### src/rtl/pc_fetch_unit.sv
// Fetch PC register with next-PC select (sequential / rollback / two relative branches / call-return).
// Optional return-address stack is enabled by defining PC_FETCH_RAS_EN.
module pc_fetch_unit #(
  parameter int PC_W        = 8,
  parameter int IMM_W       = 8,
  parameter int INSTR_BYTES = 4,
  parameter int FETCH_N     = 2,
  parameter int RAS_DEPTH   = 4,
  parameter int RESET_PC    = 0
) (
  input  logic             clk,
  input  logic             res,
  input  logic             stall,
  input  logic             rollback,
  input  logic             branch1,
  input  logic             branch2,
  input  logic             call,
  input  logic             ret,
  input  logic [IMM_W-1:0] immdata,
  output logic [PC_W-1:0]  pc_out,
  output logic             flush,
  output logic             ras_empty,
  output logic             ras_full,
  output logic             ras_err
);

  localparam logic [PC_W-1:0] STEP   = PC_W'(FETCH_N * INSTR_BYTES);
  localparam logic [PC_W-1:0] IBYTES = PC_W'(INSTR_BYTES);
  localparam logic [PC_W-1:0] RST_PC = PC_W'(RESET_PC);

  typedef struct packed {
    logic rollback;
    logic branch1;
    logic branch2;
    logic call;
    logic ret;
  } fetch_req_t;

  fetch_req_t      req;
  logic [PC_W-1:0] pc, pc_nxt, pc_seq, imm_ext, imm_off;
  logic            flush_nxt;
  logic            do_push, do_pop, do_err;

  assign req     = '{rollback: rollback, branch1: branch1, branch2: branch2,
                     call: call, ret: ret};
  assign pc_seq  = pc + STEP;
  assign imm_ext = PC_W'($signed(immdata));
  assign imm_off = imm_ext * IBYTES;

`ifdef PC_FETCH_RAS_EN
  localparam int PTR_W = (RAS_DEPTH > 1) ? $clog2(RAS_DEPTH) : 1;
  localparam int CNT_W = $clog2(RAS_DEPTH + 1);
  localparam logic [PTR_W-1:0] LAST  = PTR_W'(RAS_DEPTH - 1);
  localparam logic [CNT_W-1:0] DEPTH = CNT_W'(RAS_DEPTH);

  // Circular buffer: wr_ptr is the next free slot, the top sits just below it.
  // A push on a full stack overwrites the oldest entry.
  logic [PC_W-1:0]  ras_mem [RAS_DEPTH];
  logic [PTR_W-1:0] wr_ptr, top_ptr, inc_ptr;
  logic [CNT_W-1:0] ras_cnt;
  logic             err_q;

  assign top_ptr   = (wr_ptr == '0) ? LAST : wr_ptr - 1'b1;
  assign inc_ptr   = (wr_ptr == LAST) ? '0 : wr_ptr + 1'b1;
  assign ras_empty = (ras_cnt == '0);
  assign ras_full  = (ras_cnt == DEPTH);
  assign ras_err   = err_q;

  always_ff @(posedge clk) begin
    if (res) begin
      wr_ptr  <= '0;
      ras_cnt <= '0;
      err_q   <= 1'b0;
    end else if (!stall) begin
      if (do_push) begin
        wr_ptr <= inc_ptr;
        if (!ras_full) ras_cnt <= ras_cnt + 1'b1;
      end else if (do_pop) begin
        wr_ptr  <= top_ptr;
        ras_cnt <= ras_cnt - 1'b1;
      end
      if (do_err) err_q <= 1'b1;
    end
  end

  always_ff @(posedge clk) begin
    if (!res && !stall && do_push) ras_mem[wr_ptr] <= pc_seq;
  end
`else
  logic unused_ras_inputs;
  assign unused_ras_inputs = ^{req.call, req.ret};
  assign ras_empty = 1'b1;
  assign ras_full  = 1'b0;
  assign ras_err   = 1'b0;
`endif

  // Next-PC select; first match wins.
  always_comb begin
    pc_nxt    = pc_seq;
    flush_nxt = 1'b0;
    do_push   = 1'b0;
    do_pop    = 1'b0;
    do_err    = 1'b0;
    if (req.rollback) begin
      pc_nxt    = pc + IBYTES;
      flush_nxt = 1'b1;
    end else if (req.branch1) begin
      pc_nxt    = pc + imm_off;
      flush_nxt = 1'b1;
`ifdef PC_FETCH_RAS_EN
      do_push   = req.call;
`endif
    end else if (req.branch2) begin
      pc_nxt    = pc + imm_off + IBYTES;
      flush_nxt = 1'b1;
    end else if (req.ret) begin
`ifdef PC_FETCH_RAS_EN
      if (!ras_empty) begin
        pc_nxt    = ras_mem[top_ptr];
        flush_nxt = 1'b1;
        do_pop    = 1'b1;
      end else begin
        do_err    = 1'b1;
      end
`endif
    end
  end

  always_ff @(posedge clk) begin
    if (res) begin
      pc    <= RST_PC;
      flush <= 1'b0;
    end else if (!stall) begin
      pc    <= pc_nxt;
      flush <= flush_nxt;
    end
  end

  assign pc_out = pc;

endmodule

### config.mk
export PLATFORM = ihp-sg13g2
export DESIGN_NAME = pc_fetch_unit
export DESIGN_NICKNAME = d
export VERILOG_FILES = /design/src/rtl/pc_fetch_unit.sv
export SDC_FILE = /design/constraint.sdc
export NUM_CORES = 1
export LEC_CHECK = 0
export BUFFER_PORTS_ARGS = -buffer_cell sg13g2_buf_2
export CORE_AREA = 25 25 88 91
export DETAILED_ROUTE_END_ITERATION = 16
export DIE_AREA = 0 0 113 116
export HOLD_SLACK_MARGIN = 0.02
export RECOVER_POWER = 50
export SETUP_SLACK_MARGIN = 0.3
export SYNTH_ARGS = -nofsm -noshare
export SYNTH_HDL_FRONTEND = slang
export SYNTH_SLANG_ARGS = --single-unit
export TNS_END_PERCENT = 30
### constraint.sdc
create_clock -name clk -period 2.3 [get_ports clk]
set_clock_uncertainty 0.1 [all_clocks]
set_input_delay 0.345 -clock clk [delete_from_list [all_inputs] [get_ports clk]]
set_output_delay 0.345 -clock clk [all_outputs]
set_load 0.02 [all_outputs]
==> results.md <==
* Pwr/cell area at 202.5 nW/um^2
* CP max stage cell: a221oi_1
* Placed instance area at 1765 um^2
* Clock root buffer: buf_2
* H-tree Lvls at 1
* Die H at 116 um
* Yosys synthesis warning count at 1
* Fill cells at 273
* Max capacitance violation total at 0
* Fin nets at 179
* Worst EP arrival at 1670 ps
* Yosys reg bits at 7
* Maximum achievable frequency at 571.9 MHz
* Tap cells at 0
* Clk Latency, worst-skew pair at 150 ps
* Ports at 28
* Post-synthesis cell type count at 28
* Max-fanout violation count at 0
* Final period util at 0.7603
* Slew Limit Fails at 0
* Die Footprint at 13110 um^2
* R2r setup slk at 560 ps
* Finish-stage setup viols at 0
* # rows at 17
* Hpwl dp at 2949 um
* GR Overflow Total at 0
* Total track usage at 0.03836
* Tightest Pin Transition at 338.4 ps
* Buffers on Ports at 18
* Clock Sink Count at 7
* Share of cells above drive strength 1 at 0.1111
* Hold-fix buffers, CTS at 0
* Worst VDD drop at 1.210 mV
* Critical path required time at 2230 ps
* TritonRoute pass-1 iters at 4
* Final antenna-violating net count at 0
* Gp weighted congestion at 0.4892
* Mapped cell area at 1584 um^2
* DRC errors left at 0
* Final min period at 1749 ps
* Worst hold slack at 217.7 ps
* Starting Density at 0.3950
* Total negative slack at 0 ps
* Mean Syn Cell Area at 11.73 um^2
* Busiest grt layer: Metal2
* CP max FO at 5
* Clock-pin slew on the worst setup and hold paths at 50 ps
* Leak at 140.9 nW
* Grt Metal2 use at 0.09212
* GR Layer Usage Metal4 at 0.002110
* Largest net degree at the start of global routing at 9
* Total core area at 4010 um^2
* Register area share after synthesis at 0.2165
* Setup ws final at 551.3 ps
* Worst slack, placed at 419.3 ps
* Max transition margin at 0.8650
* CTS tree: done
* Area Growth Syn to Fin at 12.83%
* Starting DRC count in detailed routing at 44
* Initial antenna violation count at 0
* Post-CTS setup buffers at 0
* Final Hold Vio Count at 0
* GR Util Metal3 at 0.06215
* CTS Buf Count at 3
* Via/cell ratio at 5.642
* Number of global-route vias before repair at 942
* N_diodes at 0
* CP most frequent cell: xnor2_1
* Crit start category: primary input
* Crit-path max cell delay at 360 ps
* Outcome: complete, no violations
* Final Power at 0.3619 mW
* Critical path cell sequence: buf_2 -> nand3_1 -> a221oi_1 -> xnor2_1 -> xnor2_1 -> a21o_1 -> nand4_1 -> o21ai_1
* Total number of vias at 914
* DR WL/cell at 21.78 um
* Design area at 1787 um^2
* Die Width at 113 um
* First-pass GRT wire length at 5738 um
* Tightest Hold Check Type: reg -> reg
* CP endpoint kind: register
* DRT Wirelength at 3529 um
* Max Root-Sink Buffers at 2
* RSZ-0062 raised after global routing: no
* WS Path Type: in -> reg
* CTS resizes at 0
* Syn Inst Count at 135
## worst paths after layout
check,from,endpoint,cells after the start
worst max-delay path,immdata[1],pc_out[5],8
worst min-delay path,flush,flush,2
worst max register to register,pc_out[2],pc_out[5],7
worst min register to register,flush,flush,2
## cells in the final DEF (no fill, tap or decap), drive strengths merged, types with 4 or more instances in the layout
cell    count
o21ai      14
xnor2      10
tielo       4
dfrbpq      7
xor2        4
nand2      13
buf        27
nor2       10
inv         8
nor3        8
a21oi      22
nand3       6
nor2b       4
tiehi       8
## flip-flops by register name (all words and copies together), names as in the netlist
signal  count
pc_out      6
flush       1
## routing by layer
metal | part of all wire | vias to the layer above | routed length (um)
Metal4 | 0.025 | 0 | 88
Metal1 | - | 508 | -
Metal3 | 0.46 | 18 | 1609
Metal2 | 0.52 | 388 | 1831
Metal5 | 0 | - | 0
## through the flow
stage          std cells  utilization
2_1_floorplan        145            -
3_3_place_gp         158       0.4403
3_5_place_dp         158       0.4403
4_1_cts              162       0.4484
5_1_grt              162       0.4457
6_report             162       0.4457
## critical path, delay by kind of cell
family                    cells  cell delay, ps
AOI/OAI and AO/OA             3             540
xor gates and xnor gates      2             420
and+or+nand+nor               2             290
buffers and inverters         1              80
## Yosys cell counts (all sizes together)
| master | n | area (um^2) |
|---|---|---|
| nor2 | 10 | 72.58 |
| a221oi | 3 | 43.55 |
| nor3 | 8 | 72.58 |
| nand2 | 13 | 97.98 |
| and3 | 1 | 12.70 |
| dfrbpq | 7 | 342.9 |
| a21oi | 22 | 205.0 |
| mux2 | 3 | 56.25 |
| nand3 | 6 | 54.43 |
| a22oi | 3 | 32.55 |
| o21ai | 14 | 127.0 |
| xor2 | 4 | 58.06 |
| nor2b | 4 | 36.29 |
| or3 | 2 | 25.40 |
| or2 | 1 | 9.072 |
| nand2b | 2 | 18.14 |
| tielo | 1 | 7.258 |
| xnor2 | 10 | 145.2 |
| nand4 | 1 | 10.89 |
| buf | 11 | 97.98 |
| inv | 7 | 38.10 |
| a21o | 1 | 12.70 |
| tiehi | 1 | 7.258 |
## cells by family (layout without fill, tap and decap cells)
logic type | after synthesis | in the layout | synth area share
AOI/OAI and AO/OA | 43 | 43 | 0.2657
xor gates and xnor gates | 14 | 14 | 0.1283
other | 2 | 12 | 0.009164
muxes | 3 | 3 | 0.03551
and+or+nand+nor | 48 | 48 | 0.2589
buffers and inverters | 18 | 35 | 0.08592
DFF | 7 | 7 | 0.2165
## layout make-up
type                            instances  area [um^2]  share of cell area
Clock inverter                          1        5.443            0.003046
Tie cell                               12        87.09             0.04873
Clock buffer                            3        27.22             0.01523
Inverter                                7        38.10             0.02132
Timing Repair Buffer                   24        196.0              0.1096
Multi-Input combinational cell        108         1090              0.6102
Sequential cell                         7        342.9              0.1919
## power breakdown
| part | internal [mW] | switching [mW] | total, mW |
|---|---|---|---|
| Clock | 0.0272 | 0.0320 | 0.0592 |
| Sequential | 0.176 | 0.00780 | 0.184 |
| Combinational | 0.0457 | 0.0727 | 0.118 |
| Total | 0.249 | 0.112 | 0.362 |
Note: power is estimated with default switching activity, not from simulation.
